==> src/rtl/morse_keyer_tx.sv <==
// morse_keyer_tx: turns one Morse character (element count plus dot/dash
// pattern) into a timed key waveform on key_out.
// Timing uses units of UNIT_TICKS clock cycles: dot = 1 unit,
// dash = DASH_UNITS, inter-element gap = 1 unit. After the last element the
// trailing gap lasts CHAR_GAP_UNITS, or WORD_GAP_UNITS when sym_eow is set.
//
// Optional feature: define MORSE_KEYER_SIDETONE_EN to add a tone_out port.
// tone_out toggles every TONE_HALF_TICKS cycles during a mark and is 0
// otherwise.
//
// Handshake: a character transfers on any cycle where sym_valid && sym_ready.
// sym_ready is high only in IDLE. The upstream side may hold sym_valid
// through a busy period. Inputs are ignored until the keyer returns to IDLE.
// The done cycle is an IDLE cycle, so a back-to-back transfer costs no extra
// gap.
module morse_keyer_tx #(
  parameter int UNIT_TICKS      = 1000,
  parameter int DASH_UNITS      = 3,
  parameter int CHAR_GAP_UNITS  = 3,
  parameter int WORD_GAP_UNITS  = 7,
  parameter int TONE_HALF_TICKS = 5
) (
  input  logic       clk,
  input  logic       rst,
  input  logic       sym_valid,
  output logic       sym_ready,
  input  logic [2:0] sym_len,
  input  logic [4:0] sym_bits,
  input  logic       sym_eow,
  output logic       key_out,
  output logic       busy,
  output logic       done
`ifdef MORSE_KEYER_SIDETONE_EN
  ,
  output logic       tone_out
`endif
);

  localparam int TW     = (UNIT_TICKS > 1) ? $clog2(UNIT_TICKS) : 1;
  localparam int MAX_U1 = (DASH_UNITS > CHAR_GAP_UNITS) ? DASH_UNITS : CHAR_GAP_UNITS;
  localparam int MAX_U  = (MAX_U1 > WORD_GAP_UNITS) ? MAX_U1 : WORD_GAP_UNITS;
  localparam int UW     = (MAX_U > 1) ? $clog2(MAX_U) : 1;

  // Catch parameter values the counters cannot represent.
  if (UNIT_TICKS < 2 || TONE_HALF_TICKS < 1 || DASH_UNITS < 1 ||
      CHAR_GAP_UNITS < 1 || WORD_GAP_UNITS < 1) begin : g_bad_param
    $error("morse_keyer_tx: unsupported parameter value");
  end

  typedef enum logic [1:0] {IDLE, MARK, ELEM_GAP, TAIL_GAP} state_t;

  // state is the FSM debug point; busy and sym_ready are decoded from it.
  state_t        state;
  state_t        state_next;
  logic [TW-1:0] tick;
  logic [UW-1:0] unit;
  logic [UW-1:0] last_unit;
  logic [2:0]    elem;
  logic [2:0]    len_r;
  logic [4:0]    bits_r;
  logic          eow_r;
  logic [2:0]    len_c;
  logic          take;
  logic          unit_end;
  logic          state_end;
  logic          key_d;
  logic          done_d;

  assign len_c     = (sym_len > 3'd5) ? 3'd5 : sym_len;
  assign take      = sym_valid && (state == IDLE);
  assign unit_end  = (tick == TW'(UNIT_TICKS - 1));
  assign state_end = unit_end && (unit == last_unit);
  assign sym_ready = (state == IDLE);
  assign busy      = (state != IDLE);

  // Last unit index of the current state, from the captured character.
  always_comb begin
    last_unit = '0;
    case (state)
      MARK:     last_unit = bits_r[elem] ? UW'(DASH_UNITS - 1) : '0;
      ELEM_GAP: last_unit = '0;
      TAIL_GAP: last_unit = eow_r ? UW'(WORD_GAP_UNITS - 1) : UW'(CHAR_GAP_UNITS - 1);
      default:  last_unit = '0;
    endcase
  end

  // State register.
  always_ff @(posedge clk) begin
    if (rst) state <= IDLE;
    else     state <= state_next;
  end

  // Next-state logic; a space (len 0) goes straight to the trailing gap.
  always_comb begin
    state_next = state;
    case (state)
      IDLE:     if (take) state_next = (len_c == 3'd0) ? TAIL_GAP : MARK;
      MARK:     if (state_end) state_next = (elem == len_r - 3'd1) ? TAIL_GAP : ELEM_GAP;
      ELEM_GAP: if (state_end) state_next = MARK;
      TAIL_GAP: if (state_end) state_next = IDLE;
      default:  state_next = IDLE;
    endcase
  end

  // Output decode: key follows the state being entered so key_out lines up with state.
  always_comb begin
    key_d  = (state_next == MARK);
    done_d = (state == TAIL_GAP) && state_end;
  end

  // Registered key and done outputs.
  always_ff @(posedge clk) begin
    if (rst) begin
      key_out <= 1'b0;
      done    <= 1'b0;
    end else begin
      key_out <= key_d;
      done    <= done_d;
    end
  end

  // Tick and unit counters; restart on every state entry so durations are exact.
  always_ff @(posedge clk) begin
    if (rst || state == IDLE || state_end) begin
      tick <= '0;
      unit <= '0;
    end else if (unit_end) begin
      tick <= '0;
      unit <= unit + 1'b1;
    end else begin
      tick <= tick + 1'b1;
    end
  end

  // Character capture at transfer; element index advances after each inter-element gap.
  always_ff @(posedge clk) begin
    if (rst) begin
      len_r  <= '0;
      bits_r <= '0;
      eow_r  <= 1'b0;
      elem   <= '0;
    end else if (take) begin
      len_r  <= len_c;
      bits_r <= sym_bits;
      eow_r  <= sym_eow;
      elem   <= '0;
    end else if (state == ELEM_GAP && state_end) begin
      elem <= elem + 3'd1;
    end
  end

`ifdef MORSE_KEYER_SIDETONE_EN
  localparam int HW = (TONE_HALF_TICKS > 1) ? $clog2(TONE_HALF_TICKS) : 1;
  logic [HW-1:0] tone_div;

  // Sidetone divider: starts high at each mark, held cleared while the key is up.
  always_ff @(posedge clk) begin
    if (rst || !key_d) begin
      tone_out <= 1'b0;
      tone_div <= '0;
    end else if (!key_out) begin
      tone_out <= 1'b1;
      tone_div <= '0;
    end else if (tone_div == HW'(TONE_HALF_TICKS - 1)) begin
      tone_out <= ~tone_out;
      tone_div <= '0;
    end else begin
      tone_div <= tone_div + 1'b1;
    end
  end
`endif

endmodule
==> config.mk <==
export PLATFORM = ihp-sg13g2
export DESIGN_NAME = morse_keyer_tx
export DESIGN_NICKNAME = d
export VERILOG_FILES = /design/src/rtl/morse_keyer_tx.sv
export SDC_FILE = /design/constraint.sdc
export NUM_CORES = 1
export LEC_CHECK = 0
export ABC_AREA = 1
export BUFFER_PORTS_ARGS = -buffer_cell sg13g2_buf_2
export CAP_MARGIN = 20
export CORE_UTILIZATION = 58
export DETAILED_ROUTE_END_ITERATION = 7
export GPL_TIMING_DRIVEN = 0
export HOLD_SLACK_MARGIN = 0.02
export PLACE_DENSITY_LB_ADDON = 0.3
export RECOVER_POWER = 25
export SETUP_SLACK_MARGIN = 0.5
export SLEW_MARGIN = 20
export SYNTH_ARGS = -nofsm -noshare
export SYNTH_HDL_FRONTEND = slang
export SYNTH_SLANG_ARGS = --single-unit
==> constraint.sdc <==
create_clock -name clk -period 1.75 [get_ports clk]
set_clock_uncertainty 0.1 [all_clocks]
set_input_delay 0.2625 -clock clk [delete_from_list [all_inputs] [get_ports clk]]
set_output_delay 0.2625 -clock clk [all_outputs]
set_load 0.03 [all_outputs]
==> results of run 1 <==
## cell families (layout without fill, tap and decap cells)
kind of cell              after synthesis  after routing
and+or+nand+nor                        90             90
AOI/OAI and AO/OA                      27             27
buffers and inverters                  30             94
DFF                                    29             29
other                                   1             29
xor gates and xnor gates                6              6
## worst max path at each step
stage,cells after the start,slack (ns),startpoint,end
2_1_floorplan,5,0.50,state[0],bits_r[4]
3_3_place_gp,10,0.31,elem[0],tick[7]
3_5_place_dp,11,0.15,elem[0],tick[7]
4_1_cts,12,0.43,tick[1],elem[0]
5_1_grt,10,0.18,state[0],elem[0]
6_report,10,0.25,tick[4],key_out
## worst max-delay path, cell delays in order (launching register included)
cell,delay [ns]
dfrbpq_2,0.21
inv_2,0.03
nand3_1,0.13
nor2_2,0.11
nand2_2,0.09
buf_2,0.11
nor2_2,0.10
nand4_1,0.21
nand2_1,0.10
a21oi_2,0.09
nor2b_2,0.10
## layout make-up
class	count	share of cell area [%]
tie cells	29	5.84
inverters	29	4.68
plain buffers	1	0.201
multi-input cells	123	35.1
repair buffers	52	11.7
clock buffers	9	2.26
clock inverters	3	0.453
flip-flops and latches	29	39.8
## where the power goes
group          switching [mW]  internal (mW)
combinational          0.0732         0.0369
sequential             0.0117          0.922
clock                   0.156          0.106
## what timing repair did
item	CTS	global route
gates resized for setup	38	11
endpoints found under the setup margin	24	25
pin swaps	12	17
gates cloned	0	0
setup buffers	24	9
## registers in the layout, summed over array words and instances, names as in the netlist
| signal | count |
|---|---|
| unit | 3 |
| elem | 3 |
| tick | 10 |
| done | 1 |
| key_out | 1 |
| len_r | 3 |
| bits_r | 5 |
| state | 2 |
| eow_r | 1 |
## Yosys cell counts (all sizes together)
library cell   n  share of area (%)
a21o           1               0.47
a21oi         16                5.3
a22oi          1               0.40
and3           1               0.47
buf            1               0.27
dfrbpq        29                 52
inv           29                6.0
nand2         30                8.8
nand2b         1               0.33
nand3         10                3.3
nand4          3                1.2
nor2          25                7.0
nor2b          3                1.3
nor3          15                5.5
nor4           1               0.40
o21ai          9                3.0
or2            1               0.33
tiehi          1               0.27
xnor2          6                3.2
## cells in the final DEF, fill, tap and decap left out, types with 10 or more instances in the layout
cell type	netlist	final
dfrbpq_1	29	20
nor3_2	2	13
buf_2	0	24
a21oi_1	16	12
nand2_2	6	11
nand2_1	24	19
nor2_1	23	15
inv_1	28	28
buf_1	1	37
tiehi	1	29
nand3_1	10	10
nor2_2	2	10
## layer usage
| layer | up-vias | share of wire (%) |
|---|---|---|
| Metal1 | 768 | - |
| Metal2 | 729 | 50 |
| Metal3 | 121 | 38 |
| Metal4 | 4 | 12 |
| Metal5 | - | 0.016 |
## stage by stage
step / cell area [sq um] / worst slack (ns)
5_1_grt: 3610 / 0.176
6_report: 3610 / 0.253
4_1_cts: 3520 / 0.426
2_1_floorplan: 2920 / 0.502
3_5_place_dp: 3090 / 0.151
3_3_place_gp: 3060 / 0.311
==> run metrics, run 1 <==
TAP cells=0; hold worst-path end=state[1]; CP endpoint kind=register; Cells on Worst Hold Path=2; outcome=finished, final reports clean; Routed Metal2 length=approximately 3100 um; Worst setup SP type=register; Num CTS Buffers=9; dpl hpwl=between 3000 and 4000 um; syn avg cell area=about 15 sq um; Seq/Total Area, Yosys=between 50% and 60%; Leakage Power=around 70 nW; Final Util=around 83%; multi-input gate area in the final layout=between 1000 and 1500 sq um; Setup Total Neg Slack=0 ns; DRC viols=0; layout net count=between 200 and 300; initial DRC count=135; drt wl/cell=between 20 and 25 um; wire length of the first global-routing pass=about 9300 um; Worst VDD drop=about 3500 uV; routed vias=around 1,600; # hold bufs at CTS=0; Syn Std Cell Area=approximately 2700 sq um; placed insts=230; Metal3 Track Usage GR=a little under an eighth; clk root buf=buf_2; CP max FO=3; Diodes inserted=0; worst r2r dst=key_out; pins over their fanout limit=0; worst reg-to-reg setup slack=0.25 ns; GRT Max-Usage Layer=Metal2; Area Growth Syn to Fin=32.9%; vias in the first global route=1,496; Reg2Reg Depth=10; worst hold path class=input port to register; Slew Viols, Final=0; Slew headroom=about nine tenths; Final Cycle Share=85.6%; Routed WL=roughly 6200 um; Placer Congestion=0.506; Peak Freq=0.668 GHz; Cell Count, Final, Fillers Out=roughly 280; Chip Height=roughly 100 um; combinational family with the most area after synthesis=simple AND/OR/NAND/NOR gates; #FFs+latches synth=29; worst path required time=between 1.5 and 2 ns; GRT Resource Usage Total=8.13%; share of layout cells above drive strength 1=roughly 28%; Metal2 Track Usage GR=between 20 and 25%; largest net degree at the start of global routing=9; Metal4 global-route usage=0.960%; full die area=around 11,000 sq um; IO Count=16; 1st-pass router iterations=4; MaxCap Viol Count=0; FP Rows=17; worst r2r src=tick[4]; post-synthesis mux area share=0%; port buffer count=15; initial antenna violation count=0; later-pin clock latency in the skew report=0.24 ns; chip width=~100 um; FILL cells=~140; Power Density=between 300 and 400 nW/um^2; Least-Margin Pin Slew=around 0.29 ns; post-synthesis xor/xnor area fraction=under 10%; Setup Viol. Count Final=0; Max clock buf depth=2; synth warn=1; Routed Antenna Nets=0; Min Hold Slack=around 0.14 ns; total power draw=~1.3 mW; core area=about 4300 sq um; Hold Path Origin=rst; CTS tree=done; Metal3 wire len=roughly 2400 um; Initial Util=62.4%; Synth cell types=24; cells after synthesis=approximately 180; Compound-Gate Fraction of Synth Area=~9.2%; WL Metal4=between 700 and 800 um; Reg area=around 1400 sq um; critical path type=register to register; count of final hold-check violations=0; CTS sink cnt=29; clk slew on worst S/H paths=approximately 0.05 ns; total gr overflow=0; H-tree depth=3; synthesized-area fraction occupied by and/or/nand/nor cells=about 29%; Tmin final=~1.5 ns; vias per inst=around 5.9; RSZ-0062 raised after global routing=true; WP data arrival=~1.5 ns
Power figures use the tool's default switching activity.
==> run 2, diff against run 1 <==
==> constraint.sdc (replaced) <==
create_clock -name clk -period 1.5 [get_ports clk]
set_clock_uncertainty 0.1 [all_clocks]
set_input_delay 0.225 -clock clk [delete_from_list [all_inputs] [get_ports clk]]
set_output_delay 0.225 -clock clk [all_outputs]
set_load 0.03 [all_outputs]
==> run metrics, run 2 (same netlist as run 1, synthesis figures left out) <==
hold worst-path end=bits_r[0]; outcome=finished, violations left; GRT Resource Usage Total=between 8 and 9%; RSZ-0062 raised after global routing=true; pins over their fanout limit=0; Largest regs=tick x10, bits_r x5; CP peak stage delay=~0.24 ns; DRC viols=0; drt wl/cell=between 20 and 30 um; Hold Path Origin=sym_bits[0]; WL Metal4=1940 um; Reg2Reg Depth=14; later-pin clock latency in the skew report=0.25 ns; worst-path cell chain=inv_1, nand2_1, nand3_1, nand2_2, nand2_2, nand3_1, nand2_2, nor2b_2, buf_8, nor3_2, nand2_2, buf_1, buf_8, nor3_2; largest net degree at the start of global routing=9; full die area=approximately 11,000 sq um; 1st-pass router iterations=5; core area=between 4000 and 5000 sq um; Least-Margin Pin Slew=between 0.2 and 0.25 ns; Min Hold Slack=0.0920 ns; CTS sink cnt=29; routed vias=2,130; CTS tree=done; Worst setup SP type=register; Metal3 wire len=3540 um; Peak Freq=approximately 0.63 GHz; Cell Count, Final, Fillers Out=about 320; Final Util=between 90 and 100%; Final Cycle Share=105%; dpl hpwl=3540 um; clk slew on worst S/H paths=0.08 ns; worst r2r dst=tick[2]; worst hold path class=input port to register; count of final hold-check violations=0; worst r2r src=elem[1]; Leakage Power=roughly 58 nW; MaxCap Viol Count=0; Worst VDD drop=5560 uV; total gr overflow=0; CP endpoint kind=register; leading cell type in the layout, fill and taps excluded=buf_1; Chip Height=slightly above 100 um; Diodes inserted=0; vias per inst=between 6 and 7; layout net count=between 300 and 400; vias in the first global route=roughly 1,600; wire length of the first global-routing pass=around 9700 um; TAP cells=0; dpl ws=-0.0327 ns; Cells on Worst Hold Path=3; IO Count=16; Slew headroom=about nine tenths; chip width=103 um; Routed WL=around 9600 um; Worst Slack Setup Final=-0.0753 ns; placed insts=230; initial antenna violation count=0; worst reg-to-reg setup slack=-0.08 ns; Power Density=about 400 nW/um^2; Routed Antenna Nets=0; Tmin final=1.58 ns; Slew Viols, Final=0; share of layout cells above drive strength 1=34.3%; CP max FO=6; critical path type=register to register; Initial Util=roughly 62%; Routed Metal2 length=approximately 4000 um; initial DRC count=294; Area Growth Syn to Fin=55.3%; most frequent cells in the layout=69 x buf_1, 30 x buf_2, 29 x tiehi; H-tree depth=3; FILL cells=47; most frequent CP cell=nand2_2; clk root buf=buf_2; Setup Viol. Count Final=12; Max clock buf depth=2; CP max-delay cell=dfrbpq_2; Biggest register=tick; number of flip-flops in the largest register=10; Setup Total Neg Slack=-0.424 ns; FP Rows=17; Placer Congestion=0.513; Num CTS Buffers=9; violated checks=setup timing; WP data arrival=1.60 ns; port buffer count=15; worst path required time=between 1.5 and 2 ns
run 2: cell count changes in the layout (fill, tap and decap cells not counted), moves of 3 or more:
cell and change:
nand2_1 -4, nor2_1 -4, buf_1 +32, inv_1 -4, inv_2 +3, nand2_2 +4
buf_2 +6, buf_8 +11, nor2_2 +4
run 2: worst max-delay path: cells and delay by family (launching register included):
kind | cells | cell delay (ns)
DFF | 1 | 0.24
and+or+nand+nor | 10 | 0.80
buffers and inverters | 4 | 0.33
run 2: per-layer routing:
layer | part of all wire [%] | track usage [%] | vias to the layer above
Metal3 | 37 | 11.9 | 275
Metal2 | 43 | 21.9 | 984
Metal1 | - | - | 858
Metal5 | 0.47 | 0 | -
Metal4 | 20 | 0.823 | 13
run 2: worst max path at each step:
stage               startpoint      end  slack [ns]  cells after the start
global route           elem[1]  tick[3]       -0.13                     14
detailed placement     elem[2]  tick[6]       -0.03                     12
global placement       elem[2]  tick[8]        0.11                     11
finish                 elem[1]  tick[2]       -0.08                     14
CTS                    tick[8]  elem[1]        0.15                     10
floorplan              tick[1]  elem[0]        0.27                     12
run 2: area by class of cell:
class                           instances  area, sq um  share of cell area, %
Tie cell                               29          210                   4.99
Inverter                               29          180                   4.26
Timing Repair Buffer                   97          938                   22.3
Multi-Input combinational cell        123         1310                   31.2
Clock inverter                          3         16.3                  0.387
Sequential cell                        29         1440                   34.1
Clock buffer                           13          111                   2.63
Buffer                                  1         7.26                  0.172
run 2: per-stage QoR:
step / power (mW) / area (sq um)
2_1_floorplan: 1.17 / 2970
3_3_place_gp: 1.20 / 3110
3_5_place_dp: 1.20 / 3140
4_1_cts: 1.59 / 3760
5_1_grt: 1.72 / 4210
6_report: 1.68 / 4210
run 2: where the power goes:
part | switching, mW | total (mW) | internal [mW]
Combinational | 0.114 | 0.199 | 0.0853
Clock | 0.239 | 0.393 | 0.154
Sequential | 0.0149 | 1.09 | 1.07
Total | 0.368 | 1.68 | 1.31
run 2: repair_timing:
item                       CTS  global route
hold buffers                 0             0
gates resized for setup     41            42
setup buffers               37            41
setup endpoints to repair   30            31
pin swaps                   17            28
hold endpoints to repair     0             0
==> run 3, diff against run 2 <==
--- a/config.mk
+++ b/config.mk
@@ -5,7 +5,6 @@
 export SDC_FILE = /design/constraint.sdc
 export NUM_CORES = 1
 export LEC_CHECK = 0
-export ABC_AREA = 1
 export BUFFER_PORTS_ARGS = -buffer_cell sg13g2_buf_2
 export CAP_MARGIN = 20
 export CORE_UTILIZATION = 58
==> run metrics, run 3 <==
Setup Total Neg Slack=-0.0372 ns; Worst Slack Setup Final=-0.0372 ns; dpl hpwl=3370 um; Chip Height=around 100 um; most frequent cells after synthesis=29 x dfrbpq_1, 27 x nand2_1, 24 x nor2_1, 12 x a21oi_1, 10 x xnor2_1; Routed WL=5360 um; Final Util=about four fifths; routed vias=approximately 1,500; # hold bufs at CTS=0; CTS sink cnt=29; RSZ-0062 raised after global routing=true; DRC viols=0; worst-path cell chain=buf_8, mux2_1, a221oi_1, buf_1, buf_1, nand2_2, xnor2_1, a221oi_1, and2_1; Setup Viol. Count Final=1; Num CTS Buffers=9; port buffer count=15; Largest regs=tick x10, bits_r x5; final instance area=3830 sq um; Metal2 Track Usage GR=17.8%; CP max FO=4; most common cell in the netlist=dfrbpq_1; 1st-pass router iterations=4; leading cell type in the layout, fill and taps excluded=buf_1; Peak Freq=between 0.6 and 0.7 GHz; violated checks=setup timing; CP endpoint kind=register; worst path required time=about 1.5 ns; cells after synthesis=170; dpl ws=roughly 0.014 ns; Diodes inserted=0; number of flip-flops in the largest register=10; full die area=~11,000 sq um; layout net count=272; Worst VDD drop=about 2700 uV; critical path type=register to register; area leader, netlist=dfrbpq_1; H-tree depth=3; Synth cell types=28; Routed Antenna Nets=0; syn avg cell area=roughly 17 sq um; Worst setup SP type=register; GRT Resource Usage Total=6.69%; wire length of the first global-routing pass=7870 um; core area=around 4700 sq um; clk slew on worst S/H paths=~0.050 ns; outcome=finished, violations left; later-pin clock latency in the skew report=0.23 ns; pins over their fanout limit=0; Metal3 Track Usage GR=9.83%; top cells by area, synth=dfrbpq_1 50%, nand2_1 7.0%, nor2_1 6.2%; Least-Margin Pin Slew=0.257 ns; IO Count=16; worst hold path class=input port to register; Slew Viols, Final=0; chip width=around 100 um; Buf/Inv on CP=3; Max clock buf depth=2; Metal4 global-route usage=less than 1%; Initial Util=roughly three fifths; Synth top area share=approximately half; CP peak stage delay=between 0.15 and 0.2 ns; share of layout cells above drive strength 1=between 30% and 40%; TAP cells=0; Leakage Power=roughly 83 nW; Power Density=around 400 nW/um^2; #FFs+latches synth=29; total gr overflow=0; Slew headroom=about nine tenths; FILL cells=~170; GRT Max-Usage Layer=Metal2; clk root buf=buf_2; Area Growth Syn to Fin=36.2%; FP Rows=18; count of final hold-check violations=0; Min Hold Slack=~0.060 ns; MaxCap Viol Count=0; Placed Area=around 3200 sq um; initial antenna violation count=0; largest net degree at the start of global routing=9; WP data arrival=around 1.6 ns; CP max-delay cell=dfrbpq_1; Placer Congestion=between 0.5 and 0.6; initial DRC count=around 140; vias per inst=5.60; multi-input gate area in the final layout=~1400 sq um; Reg area=around 1400 sq um; vias in the first global route=between 1,000 and 1,500; Tmin final=~1.5 ns; Worst path top cell family by delay=compound AO/OA/AOI/OAI gates; Seq/Total Area, Yosys=50.5%; Final Cycle Share=102%; drt wl/cell=~20 um; most frequent cells in the layout=31 x buf_1, 29 x tiehi, 24 x buf_2; Biggest register=tick; CTS tree=done; synth warn=1; prevailing post-synth register cell=dfrbpq_1; Syn Std Cell Area=between 2000 and 3000 sq um
==> run 3: logic make-up after synthesis <==
| family | after synthesis | share of synthesized area, % |
|---|---|---|
| AO/OA/AOI/OAI | 20 | 7.35 |
| XOR/XNOR | 19 | 9.80 |
| buffers and inverters | 11 | 3.93 |
| flip-flops | 29 | 50.5 |
| multiplexers | 3 | 1.93 |
| other | 1 | 0.258 |
| AND/OR/NAND/NOR | 87 | 26.2 |
==> run 3: what timing repair did <==
| item | CTS | global route |
|---|---|---|
| hold endpoints to repair | 0 | 0 |
| setup endpoints to repair | 30 | 31 |
| pin swaps | 15 | 19 |
| setup buffers | 21 | 12 |
| resized for setup | 19 | 42 |
==> run 3: final cells by class <==
| class | instances | share of cell area, % |
|---|---|---|
| Multi-Input combinational cell | 129 | 37.5 |
| Sequential cell | 29 | 37.4 |
| Timing Repair Buffer | 51 | 13.3 |
| Tie cell | 29 | 5.49 |
| Buffer | 6 | 3.03 |
| Clock buffer | 9 | 2.13 |
| Inverter | 5 | 0.757 |
| Clock inverter | 3 | 0.426 |
==> run 3: per-stage QoR <==
stage / cells / power [mW]
floorplan: 198 / 1.16
global placement: 213 / 1.19
detailed placement: 216 / 1.20
CTS: 249 / 1.50
global route: 261 / 1.59
finish: 261 / 1.54
==> run 3: power breakdown <==
| part | internal [mW] | switching [mW] |
|---|---|---|
| Clock | 0.123 | 0.172 |
| Sequential | 1.07 | 0.00901 |
| Combinational | 0.0754 | 0.0847 |
| Total | 1.27 | 0.266 |
==> run 3: metal layers <==
metal	share of wire [%]	routed length (um)
Metal3	41	2180
Metal5	0	0
Metal2	54	2910
Metal4	5.2	277
==> run 3: path summary, 6_finish.rpt <==
kind,startpoint,end,slack (ns),cells after the start
max,elem[0],key_out,-0.04,9
min,sym_eow,eow_r,0.06,3
max reg2reg,elem[0],key_out,-0.04,9
min reg2reg,bits_r[2],bits_r[2],0.21,2
==> run 3: worst reg2reg max path, stage by stage, from the launching register on <==
cell      delay (ns)
dfrbpq_1        0.19
buf_8           0.08
mux2_1          0.16
a221oi_1        0.20
buf_1           0.12
buf_1           0.09
nand2_2         0.05
xnor2_1         0.11
a221oi_1        0.18
and2_1          0.13
